### config.mk
export PLATFORM = asap7
export DESIGN_NAME = bus_ram_flat
export DESIGN_NICKNAME = d
export VERILOG_FILES = /design/src/rtl/bus_ram_pkg.sv /design/src/rtl/bus_ram_if.sv /design/src/rtl/bus_ram_loader.sv /design/src/rtl/bus_ram.sv /design/src/flat_wrapper.sv
export SDC_FILE = /design/constraint.sdc
export NUM_CORES = 1
export LEC_CHECK = 0
export ABC_AREA = 1
export BUFFER_PORTS_ARGS = -buffer_cell BUFx2_ASAP7_75t_R
export CORE_AREA = 2.5 2.5 22.5 22.7
export CORNER = BC
export CTS_CLUSTER_DIAMETER = 20
export CTS_CLUSTER_SIZE = 16
export DETAILED_ROUTE_END_ITERATION = 7
export DIE_AREA = 0 0 25 25.2
export GPL_TIMING_DRIVEN = 0
export SLEW_MARGIN = 20
export SYNTH_ARGS = -nofsm -noshare
export SYNTH_HDL_FRONTEND = slang
export SYNTH_SLANG_ARGS = --single-unit
### constraint.sdc
# times in ps, capacitances in fF
create_clock -name i_CLOCK -period 135 [get_ports i_CLOCK]
set_input_delay 13.5 -clock i_CLOCK [delete_from_list [all_inputs] [get_ports i_CLOCK]]
set_output_delay 13.5 -clock i_CLOCK [all_outputs]
set_load 2 [all_outputs]
### src/rtl/bus_ram_pkg.sv
// Shared types and constants for the bus_ram block.
package bus_ram_pkg;

  localparam int DEFAULT_ADDRESS_WIDTH = 4;
  localparam int DEFAULT_DATA_WIDTH    = 8;

  // Program loader states; IDLE is also the only state in which the CPU may
  // touch memory.
  typedef enum logic [1:0] {
    IDLE = 2'd0,
    LOAD = 2'd1,
    DONE = 2'd2
  } loader_state_t;

endpackage

### src/rtl/bus_ram_if.sv
// Bus and program-loader signal bundle for bus_ram.
// Port names keep the i_/o_ prefixes as seen from the RAM.
//
// Loader handshake: a word on i_PROG_DATA transfers on a rising edge where
// i_PROG_VALID and o_PROG_READY are both high. o_PROG_READY is a registered
// state decode and never depends on i_PROG_VALID in the same cycle; the
// source may hold VALID high and change DATA after every accepting edge.
interface bus_ram_if #(
  parameter int ADDRESS_WIDTH = 4,
  parameter int DATA_WIDTH    = 8
);
  logic [ADDRESS_WIDTH-1:0] i_ADDRESS;
  logic [DATA_WIDTH-1:0]    i_BUS;
  logic                     i_READ_BUS;
  logic                     i_WRITE_BUS;
  logic [DATA_WIDTH-1:0]    o_BUS;
  logic                     o_BUS_EN;
  logic                     i_PROG_MODE;
  logic                     i_PROG_VALID;
  logic [DATA_WIDTH-1:0]    i_PROG_DATA;
  logic                     o_PROG_READY;
  logic                     o_PROG_DONE;

  // RAM side
  modport slave (
    input  i_ADDRESS, i_BUS, i_READ_BUS, i_WRITE_BUS,
    input  i_PROG_MODE, i_PROG_VALID, i_PROG_DATA,
    output o_BUS, o_BUS_EN, o_PROG_READY, o_PROG_DONE
  );

  // CPU / loader-source side
  modport master (
    output i_ADDRESS, i_BUS, i_READ_BUS, i_WRITE_BUS,
    output i_PROG_MODE, i_PROG_VALID, i_PROG_DATA,
    input  o_BUS, o_BUS_EN, o_PROG_READY, o_PROG_DONE
  );
endinterface

### src/rtl/bus_ram_loader.sv
// Program loader: fills memory word by word from address 0 upward.
// Produces a write port for the top level plus a busy flag that locks the CPU
// out of memory while a load session (LOAD or DONE) is open.
module bus_ram_loader
  import bus_ram_pkg::*;
#(
  parameter int ADDRESS_WIDTH = DEFAULT_ADDRESS_WIDTH,
  parameter int DATA_WIDTH    = DEFAULT_DATA_WIDTH
) (
  input  logic                     i_CLOCK,
  input  logic                     i_CLEAR,
  input  logic                     i_prog_mode,
  input  logic                     i_prog_valid,
  input  logic [DATA_WIDTH-1:0]    i_prog_data,
  output logic                     o_we,
  output logic [ADDRESS_WIDTH-1:0] o_waddr,
  output logic [DATA_WIDTH-1:0]    o_wdata,
  output logic                     o_busy,
  output logic                     o_ready,
  output logic                     o_done,
  output loader_state_t            o_state
);

  loader_state_t            state_q, state_d;
  logic [ADDRESS_WIDTH-1:0] ptr_q, ptr_d;
  logic                     accept;

  // State and pointer registers; clear aborts any load in progress.
  always_ff @(posedge i_CLOCK or posedge i_CLEAR) begin
    if (i_CLEAR) begin
      state_q <= IDLE;
      ptr_q   <= '0;
    end else begin
      state_q <= state_d;
      ptr_q   <= ptr_d;
    end
  end

  // Next state; dropping PROG_MODE wins over an accept in the same cycle.
  always_comb begin
    state_d = state_q;
    ptr_d   = ptr_q;
    accept  = 1'b0;
    case (state_q)
      IDLE: begin
        ptr_d = '0;
        if (i_prog_mode) state_d = LOAD;
      end
      LOAD: begin
        if (!i_prog_mode) begin
          state_d = IDLE;
        end else if (i_prog_valid) begin
          accept = 1'b1;
          ptr_d  = ptr_q + 1'b1;
          if (ptr_q == '1) state_d = DONE;
        end
      end
      DONE: begin
        if (!i_prog_mode) state_d = IDLE;
      end
      default: state_d = IDLE;
    endcase
  end

  assign o_we    = accept;
  assign o_waddr = ptr_q;
  assign o_wdata = i_prog_data;
  assign o_busy  = (state_q != IDLE);
  assign o_ready = (state_q == LOAD);
  assign o_done  = (state_q == DONE);
  assign o_state = state_q;

endmodule

### src/rtl/bus_ram.sv
// Bus-attached word memory with combinational bus read, one-edge write and an
// optional program loader (enabled by defining BUS_RAM_LOADER_EN). Without the
// macro the PROG ports stay on the interface but are ignored and the block
// behaves as a plain CPU-accessed RAM.
module bus_ram
  import bus_ram_pkg::*;
#(
  parameter int ADDRESS_WIDTH = DEFAULT_ADDRESS_WIDTH,
  parameter int DATA_WIDTH    = DEFAULT_DATA_WIDTH
) (
  input  logic          i_CLOCK,
  input  logic          i_CLEAR,
  bus_ram_if.slave      bus,
  output loader_state_t o_DBG_STATE
);

  localparam int DEPTH = 2 ** ADDRESS_WIDTH;

  logic [DATA_WIDTH-1:0]    mem_q [DEPTH];
  logic                     ldr_we;
  logic [ADDRESS_WIDTH-1:0] ldr_waddr;
  logic [DATA_WIDTH-1:0]    ldr_wdata;
  logic                     ldr_busy;
  logic                     ldr_ready;
  logic                     ldr_done;
  loader_state_t            ldr_state;
  logic                     mem_we;
  logic [ADDRESS_WIDTH-1:0] mem_waddr;
  logic [DATA_WIDTH-1:0]    mem_wdata;
  logic                     bus_en;

`ifdef BUS_RAM_LOADER_EN
  bus_ram_loader #(
    .ADDRESS_WIDTH (ADDRESS_WIDTH),
    .DATA_WIDTH    (DATA_WIDTH)
  ) u_loader (
    .i_CLOCK      (i_CLOCK),
    .i_CLEAR      (i_CLEAR),
    .i_prog_mode  (bus.i_PROG_MODE),
    .i_prog_valid (bus.i_PROG_VALID),
    .i_prog_data  (bus.i_PROG_DATA),
    .o_we         (ldr_we),
    .o_waddr      (ldr_waddr),
    .o_wdata      (ldr_wdata),
    .o_busy       (ldr_busy),
    .o_ready      (ldr_ready),
    .o_done       (ldr_done),
    .o_state      (ldr_state)
  );
`else
  // Loader absent: the PROG inputs are only folded into a sink.
  logic unused_prog;
  assign unused_prog = ^{bus.i_PROG_MODE, bus.i_PROG_VALID, bus.i_PROG_DATA};
  assign ldr_we      = 1'b0;
  assign ldr_waddr   = '0;
  assign ldr_wdata   = '0;
  assign ldr_busy    = 1'b0;
  assign ldr_ready   = 1'b0;
  assign ldr_done    = 1'b0;
  assign ldr_state   = IDLE;
`endif

  // Write-port select: loader has the memory while busy, otherwise the CPU.
  always_comb begin
    mem_we    = 1'b0;
    mem_waddr = bus.i_ADDRESS;
    mem_wdata = bus.i_BUS;
    if (ldr_busy) begin
      mem_we    = ldr_we;
      mem_waddr = ldr_waddr;
      mem_wdata = ldr_wdata;
    end else if (bus.i_READ_BUS && !i_CLEAR) begin
      mem_we = 1'b1;
    end
  end

  // Memory array; contents deliberately survive clear.
  always_ff @(posedge i_CLOCK) begin
    if (mem_we) mem_q[mem_waddr] <= mem_wdata;
  end

  // Same-cycle bus drive; the old word is driven even when a write is pending.
  always_comb begin
    bus_en = bus.i_WRITE_BUS && !ldr_busy && !i_CLEAR;
  end

  assign bus.o_BUS        = bus_en ? mem_q[bus.i_ADDRESS] : '0;
  assign bus.o_BUS_EN     = bus_en;
  assign bus.o_PROG_READY = ldr_ready && !i_CLEAR;
  assign bus.o_PROG_DONE  = ldr_done && !i_CLEAR;
  assign o_DBG_STATE      = ldr_state;

endmodule
### src/flat_wrapper.sv
// flat-port wrapper written by rule: the top's interface ports become plain ports
module bus_ram_flat import bus_ram_pkg::*;
#(
  parameter int ADDRESS_WIDTH = DEFAULT_ADDRESS_WIDTH,
  parameter int DATA_WIDTH    = DEFAULT_DATA_WIDTH
)
  (i_CLOCK, i_CLEAR, o_DBG_STATE, bus_i_ADDRESS, bus_i_BUS, bus_i_READ_BUS, bus_i_WRITE_BUS, bus_i_PROG_MODE, bus_i_PROG_VALID, bus_i_PROG_DATA, bus_o_BUS, bus_o_BUS_EN, bus_o_PROG_READY, bus_o_PROG_DONE);
  bus_ram_if #(.ADDRESS_WIDTH(ADDRESS_WIDTH), .DATA_WIDTH(DATA_WIDTH)) bus_i ();
  input  logic i_CLOCK;
  input  logic i_CLEAR;
  output loader_state_t o_DBG_STATE;
  input wire logic [$bits(bus_i.i_ADDRESS)-1:0] bus_i_ADDRESS;
  input wire logic [$bits(bus_i.i_BUS)-1:0] bus_i_BUS;
  input wire logic [$bits(bus_i.i_READ_BUS)-1:0] bus_i_READ_BUS;
  input wire logic [$bits(bus_i.i_WRITE_BUS)-1:0] bus_i_WRITE_BUS;
  input wire logic [$bits(bus_i.i_PROG_MODE)-1:0] bus_i_PROG_MODE;
  input wire logic [$bits(bus_i.i_PROG_VALID)-1:0] bus_i_PROG_VALID;
  input wire logic [$bits(bus_i.i_PROG_DATA)-1:0] bus_i_PROG_DATA;
  output wire logic [$bits(bus_i.o_BUS)-1:0] bus_o_BUS;
  output wire logic [$bits(bus_i.o_BUS_EN)-1:0] bus_o_BUS_EN;
  output wire logic [$bits(bus_i.o_PROG_READY)-1:0] bus_o_PROG_READY;
  output wire logic [$bits(bus_i.o_PROG_DONE)-1:0] bus_o_PROG_DONE;
  assign bus_i.i_ADDRESS = bus_i_ADDRESS;
  assign bus_i.i_BUS = bus_i_BUS;
  assign bus_i.i_READ_BUS = bus_i_READ_BUS;
  assign bus_i.i_WRITE_BUS = bus_i_WRITE_BUS;
  assign bus_i.i_PROG_MODE = bus_i_PROG_MODE;
  assign bus_i.i_PROG_VALID = bus_i_PROG_VALID;
  assign bus_i.i_PROG_DATA = bus_i_PROG_DATA;
  assign bus_o_BUS = bus_i.o_BUS;
  assign bus_o_BUS_EN = bus_i.o_BUS_EN;
  assign bus_o_PROG_READY = bus_i.o_PROG_READY;
  assign bus_o_PROG_DONE = bus_i.o_PROG_DONE;
  bus_ram #(.ADDRESS_WIDTH(ADDRESS_WIDTH), .DATA_WIDTH(DATA_WIDTH)) u_core (.i_CLOCK(i_CLOCK), .i_CLEAR(i_CLEAR), .bus(bus_i), .o_DBG_STATE(o_DBG_STATE));
endmodule
==> results of run 1 <==
## through the flow
step / util, % / power [mW] / hold WS, ps / std cells / setup TNS [ps]
finish: 27.86 / 5.109 / 2.536 / 961 / -501.6
global route: 27.86 / 5.245 / 2.303 / 961 / -555.7
CTS: 27.84 / 5.116 / 2.506 / 960 / -504.0
detailed placement: 26.18 / 3.552 / 45.07 / 911 / -2408
global placement: 26.18 / 3.538 / 44.85 / 911 / -2393
floorplan: - / 3.412 / 31.76 / 740 / 0
## power groups by stage
stage          Combinational (mW)  Sequential (mW)  Clock [mW]
6_report                     1.26             2.26        1.58
5_1_grt                      1.33             2.28        1.63
4_1_cts                      1.26             2.27        1.59
3_5_place_dp                 1.24             2.31           0
3_3_place_gp                 1.24             2.30           0
2_1_floorplan                1.13             2.28           0
## kinds of logic after synthesis
group	after synthesis
AOI/OAI and AO/OA	360
other	1
buffers and inverters	79
and+or+nand+nor	169
DFF	128
## worst reg2reg max path, delay by kind of cell, from the launching register on
| kind | cells | stage delay [ps] |
|---|---|---|
| flip-flops | 1 | 40 |
| AO/OA/AOI/OAI | 2 | 24 |
| buffers and inverters | 1 | 16 |
## worst max path at each step
stage                                              end  cells past startpoint
after floorplan           u_core.mem_q[0][7]$_DFFE_PP_                      7
after global placement                    bus_o_BUS[6]                      9
after detailed placement                  bus_o_BUS[5]                      9
after CTS                                 bus_o_BUS[5]                      6
after global routing                      bus_o_BUS[5]                      6
final                                     bus_o_BUS[4]                      6
## cell type report
class                   count  area (µm²)
plain buffers              62       5.992
clock buffers              24       4.578
clock inverters             7      0.5540
fillers                  1772       287.2
inverters                  17      0.9040
multi-input cells         529       53.86
flip-flops and latches    128       37.32
well taps                 148       4.316
tie cells                   4      0.1750
repair buffers             42       3.208
## what timing repair did
item	CTS	global route
hold buffers	17	0
pin swaps	41	14
endpoints found under the hold margin	50	0
resized for setup	8	0
endpoints found under the setup margin	8	8
setup buffers	1	1
## per-layer routing
layer	global-route usage, %	vias up	routed length, µm
M1	-	2633	-
M2	11.03	3852	1050
M3	8.918	228	1124
M4	1.140	37	145
M5	0.8287	0	33
M6	0	0	0
M7	0	-	0
## placed cells by master (no fill, tap or decap), types with 3 or more instances in the layout
cell type / netlist / routed
OAI21x1: 192 / 192
NOR2x1: 144 / 144
AO21x1: 128 / 128
DFFHQNx1: 128 / 128
BUFx2: 29 / 62
AOI21x1: 40 / 40
BUFx3: 20 / 30
BUFx10: 0 / 16
INVx1: 11 / 11
NAND2x2: 11 / 11
BUFx6f: 7 / 7
INVx3: 1 / 7
NAND2x1: 6 / 6
AND4x1: 4 / 4
TIELOx1: 1 / 4
BUFx4f: 0 / 4
INVx2: 3 / 3
BUFx4: 2 / 3
BUFx12f: 3 / 3
==> impl_metrics.py, run 1 <==
metrics = {
    "clock_network": {
        "cts_max_level": 4,
        "root_buffer": "BUFx4",
        "cts_buffers": 17,
        "clk_pin_slew_ps": 12,
        "numClockSinks": 128,
        "clock_latency_ps": 63,
        "clk_path_buf_depth": 2,
        "cts_tree": "done",
    },
    "synth": {
        "syn-instance-count": 737,
        "ys_top_cells_by_count": "192 x OAI21x1, 144 x NOR2x1, 128 x AO21x1, 128 x DFFHQNx1, 40 x AOI21x1",
        "synth_fa_ha_area_share_pct": 0,
        "synth_top_area_share_pct": 38.04,
        "synth_top_area_cell": "DFFHQNx1",
        "ys_async_sr_fraction_pct": 0,
        "synthTopCellsByArea": "DFFHQNx1 38%, OAI21x1 23%, NOR2x1 13%",
        "ys_warn_count": 1,
        "syn_area_um2": 98.12,
        "avgSynthCellArea_um2": 0.1331,
        "synth-xor-area-share_pct": 0,
        "ys.flop_type": "DFFHQNx1",
        "synth_compound_area_share_pct": 38.99,
        "ys_ff_latch": 128,
        "synth_cell_type_count": 23,
        "synth.most_common_cell": "OAI21x1",
        "yosysSeqAreaShare_pct": 38.04,
        "synth-simple-area-share_pct": 15.90,
        "synth_comb_area_leader": "compound AO/OA/AOI/OAI gates",
    },
    "floorplanning": {
        "die_height_um": 25.20,
        "coreArea_um2": 398.1,
        "initial_utilization_pct": 24.65,
        "dieWidth_um": 25,
        "die-area_um2": 630.0,
        "ios": 39,
        "num_rows": 74,
    },
    "power_and_ir_drop": {
        "peakVddDrop_mv": 10.21,
        "p_comb_share_pct": 24.8,
        "power.share.clock_pct": 30.9,
        "seq_power_share_pct": 44.3,
        "p_sw_share_pct": 30.34,
        "powerDensity_mw_per_mm2": 46060,
        "p_int_mw": 3.559,
        "p_switching_mw": 1.550,
        "p_leak_nw": 58.72,
    },
    "critical_path": {
        "r2r_start": "u_core.mem_q[12][1]$_DFFE_PP_",
        "r2r-end": "u_core.mem_q[12][1]$_DFFE_PP_",
        "crit_path_top_delay_cell": "DFFHQNx1",
        "critPathCaptureType": "output port",
        "crit_type": "flip-flop to output port",
        "arrival_ps": 186,
        "cp_max_fo": 2,
        "worstPathRequired_ps": 122,
        "startpoint_type": "flip-flop",
        "rrSetupSlack_ps": 45,
        "critPathTopFamily": "flip-flops",
        "worst-path-buf-inv": 1,
        "cp_cell_sequence": "NOR2x1 -> OAI21x1 -> AOI21x1 -> NOR2x1 -> AOI21x1 -> BUFx3",
        "reg2regPathDepth": 3,
        "critPathLaunch": "u_core.mem_q[4][4]$_DFFE_PP_",
        "max_stage_delay_ps": 41,
    },
    "sta": {
        "rsz0062_at_grt": "yes",
        "timing.fmax_mhz": 5014,
        "worst_slack_ps": -64.45,
        "skew_ps": 0,
        "setup_viol": 8,
        "finalCriticalPeriod_ps": 199.4,
        "worst_slew_pin_slew_ps": 79.57,
        "timing.slew.headroom_pct": 75.13,
        "timing.final.crit_share_pct": 147.7,
        "drv_slew": 0,
        "hold_viol_final": 0,
    },
    "route": {
        "first_pass_iters": 3,
        "ant_nets": 0,
        "vias": 6750,
        "routedWlPerCell_um": 2.450,
        "via_per_inst": 7.024,
        "drt_iter0_drc": 110,
        "drcViolationCount": 0,
        "drt-total-wl_mm": 2.354,
    },
    "min_path": {
        "hold_path_end": "u_core.mem_q[0][7]$_DFFE_PP_",
        "min_path_type": "input port to flip-flop",
        "min-delay-start": "bus_i_ADDRESS[3]",
        "whs_path_depth": 4,
    },
    "placement": {
        "hpwlAfterDp_mm": 1.735,
        "dpl_cell_area_um2": 104.2,
        "io_buffer_count": 23,
        "gp_congestion": 0.5375,
        "post-place-ws_ps": -55.92,
    },
    "global_routing": {
        "track_usage_pct": 4.527,
        "grt_pass1_wl_mm": 3.555,
        "grt_start_max_net_pins": 17,
        "overflow": 0,
        "grt_pass1_vias": 6287,
    },
    "cells_and_area": {
        "syn2layout_area_growth_pct": 13.03,
        "drive_above_1_share_pct": 19.19,
        "largest_register_ff_count": 128,
        "diodes": 0,
        "largestRegisters": "u_core.mem_q x128",
        "final_area_um2": 110.9,
        "nets": 827,
        "largest_register": "u_core.mem_q",
    },
    "run": {
        "cap_violations": 0,
    },
    "outcome": {
        "status": "finished, violations left",
        "failed_checks": "setup timing",
    },
}
Note: power is estimated with default switching activity, not from simulation.
==> run 2: changes to the inputs <==
==> constraint.sdc (replaced) <==
# times in ps, capacitances in fF
create_clock -name i_CLOCK -period 170 [get_ports i_CLOCK]
set_input_delay 17 -clock i_CLOCK [delete_from_list [all_inputs] [get_ports i_CLOCK]]
set_output_delay 17 -clock i_CLOCK [all_outputs]
set_load 2 [all_outputs]
==> impl_metrics.py, run 2 (same netlist as run 1, synthesis figures left out) <==
metrics = {
    "power_and_ir_drop": {
        "p_leak_nw": 58.41,
        "finalPower_mw": 4.053,
        "powerDensity_mw_per_mm2": 36710,
        "peakVddDrop_mv": 8.106,
    },
    "floorplanning": {
        "num_rows": 74,
        "coreArea_um2": 398.1,
        "dieWidth_um": 25,
        "initial_utilization_pct": 24.65,
        "die-area_um2": 630.0,
        "ios": 39,
        "die_height_um": 25.20,
    },
    "critical_path": {
        "max_stage_delay_ps": 41,
        "r2r_start": "u_core.mem_q[12][1]$_DFFE_PP_",
        "r2r-end": "u_core.mem_q[12][1]$_DFFE_PP_",
        "critPathLaunch": "u_core.mem_q[4][4]$_DFFE_PP_",
        "critPathCaptureType": "output port",
        "arrival_ps": 186,
        "cp_max_fo": 2,
        "worstPathRequired_ps": 153,
        "crit_path_top_delay_cell": "DFFHQNx1",
        "rrSetupSlack_ps": 80,
        "crit_type": "flip-flop to output port",
        "cp_cell_sequence": "NOR2x1 -> OAI21x1 -> AOI21x1 -> NOR2x1 -> AOI21x1 -> BUFx3",
        "reg2regPathDepth": 3,
        "startpoint_type": "flip-flop",
    },
    "cells_and_area": {
        "largest_register_ff_count": 128,
        "diodes": 0,
        "final_area_um2": 110.4,
        "largestRegisters": "u_core.mem_q x128",
        "drive_above_1_share_pct": 18.49,
        "largest_register": "u_core.mem_q",
        "fin_util_pct": 27.73,
        "syn2layout_area_growth_pct": 12.51,
        "nets": 820,
        "layout_commonest_cell": "OAI21x1",
        "nFillCells": 1763,
        "final_cell_mix": "192 x OAI21x1, 144 x NOR2x1, 128 x AO21x1, 128 x DFFHQNx1, 55 x BUFx2",
    },
    "route": {
        "first_pass_iters": 3,
        "drt_iter0_drc": 105,
        "vias": 6737,
        "drcViolationCount": 0,
        "routedWlPerCell_um": 2.461,
        "drt-total-wl_mm": 2.348,
        "ant_nets": 0,
        "via_per_inst": 7.062,
    },
    "global_routing": {
        "grt_start_max_net_pins": 17,
        "overflow": 0,
        "grt_pass1_wl_mm": 3.540,
        "track_usage_pct": 4.514,
        "grt_pass1_vias": 6229,
    },
    "placement": {
        "hpwlAfterDp_mm": 1.735,
        "io_buffer_count": 23,
        "post-place-ws_ps": -27.92,
        "gp_congestion": 0.5375,
        "dpl_cell_area_um2": 104.2,
    },
    "clock_network": {
        "clock_latency_ps": 63,
        "cts_buffers": 17,
        "clk_pin_slew_ps": 12,
        "cts_max_level": 4,
        "root_buffer": "BUFx4",
        "clk_path_buf_depth": 2,
        "numClockSinks": 128,
        "cts_tree": "done",
    },
    "sta": {
        "rsz0062_at_grt": "yes",
        "timing.fmax_mhz": 4924,
        "timing.final.crit_share_pct": 119.5,
        "hold_ws_ps": 0.2649,
        "setup_viol": 8,
        "skew_ps": 0,
        "worst_slack_ps": -33.08,
        "drv_slew": 0,
        "timing.slew.headroom_pct": 75.16,
        "finalCriticalPeriod_ps": 203.1,
        "hold_viol_final": 0,
        "worst_slew_pin_slew_ps": 79.48,
    },
    "outcome": {
        "status": "finished, violations left",
        "failed_checks": "setup timing",
    },
    "run": {
        "cap_violations": 0,
    },
    "min_path": {
        "min-delay-start": "bus_i_BUS[3]",
        "min_path_type": "input port to flip-flop",
        "whs_path_depth": 4,
        "hold_path_end": "u_core.mem_q[5][3]$_DFFE_PP_",
    },
}
-- run 2: cell count changes in the layout (fill, tap and decap cells not counted) --
| cell | before | now |
|---|---|---|
| BUFx2 | 62 | 55 |
-- run 2: critical path: cells and delay by family, from the launching register on --
family,cells,cell delay (ps)
compound gates,3,35
buf+inv,1,18
flops,1,41
simple gates,2,27
-- run 2: metal layers --
metal	track usage [%]	vias to the layer above	wire, µm
M7	0	-	0
M6	0	0	0
M5	0.8287	0	33
M4	1.140	36	153
M3	8.853	257	1115
M2	11.04	3825	1046
M1	-	2619	-
-- run 2: worst max path at each step --
stage / depth (start not counted) / to
2_1_floorplan: 7 / bus_o_BUS[3]
3_3_place_gp: 9 / bus_o_BUS[6]
3_5_place_dp: 9 / bus_o_BUS[5]
4_1_cts: 6 / bus_o_BUS[5]
5_1_grt: 6 / bus_o_BUS[5]
6_report: 6 / bus_o_BUS[4]
-- run 2: layout make-up --
cell class                 instances  area (µm²)  share of cell area, %
buffer                            62       5.992                  5.428
clock buffer                      24       4.578                  4.147
clock inverter                     7      0.5540                 0.5018
inverter                          17      0.9040                 0.8188
multi-input combinational        529       53.86                  48.78
sequential                       128       37.32                  33.81
tap                              148       4.316                  3.909
tie                                4      0.1750                 0.1585
timing repair buffer              35       2.697                  2.443
-- run 2: report_power, final --
group          total (mW)  internal, mW  leakage (nW)  switching (mW)
Clock                1.25         0.760          4.68           0.495
Sequential           1.80          1.60          18.9           0.200
Combinational        1.00         0.466          34.8           0.535
-- run 2: what timing repair did --
| action | in CTS | in global routing |
|---|---|---|
| endpoints found under the hold margin | 48 | 0 |
| gates resized for setup | 8 | 0 |
| setup endpoints to repair | 8 | 8 |
| pin swaps | 41 | 14 |
| setup buffers | 1 | 1 |
| hold buffers | 10 | 0 |
-- run 2: per-stage QoR --
step / cells / TNS [ps]
after CTS: 953 / -252.0
after global placement: 911 / -206.6
final: 954 / -249.9
after detailed placement: 911 / -208.9
after global routing: 954 / -303.7
after floorplan: 740 / 0
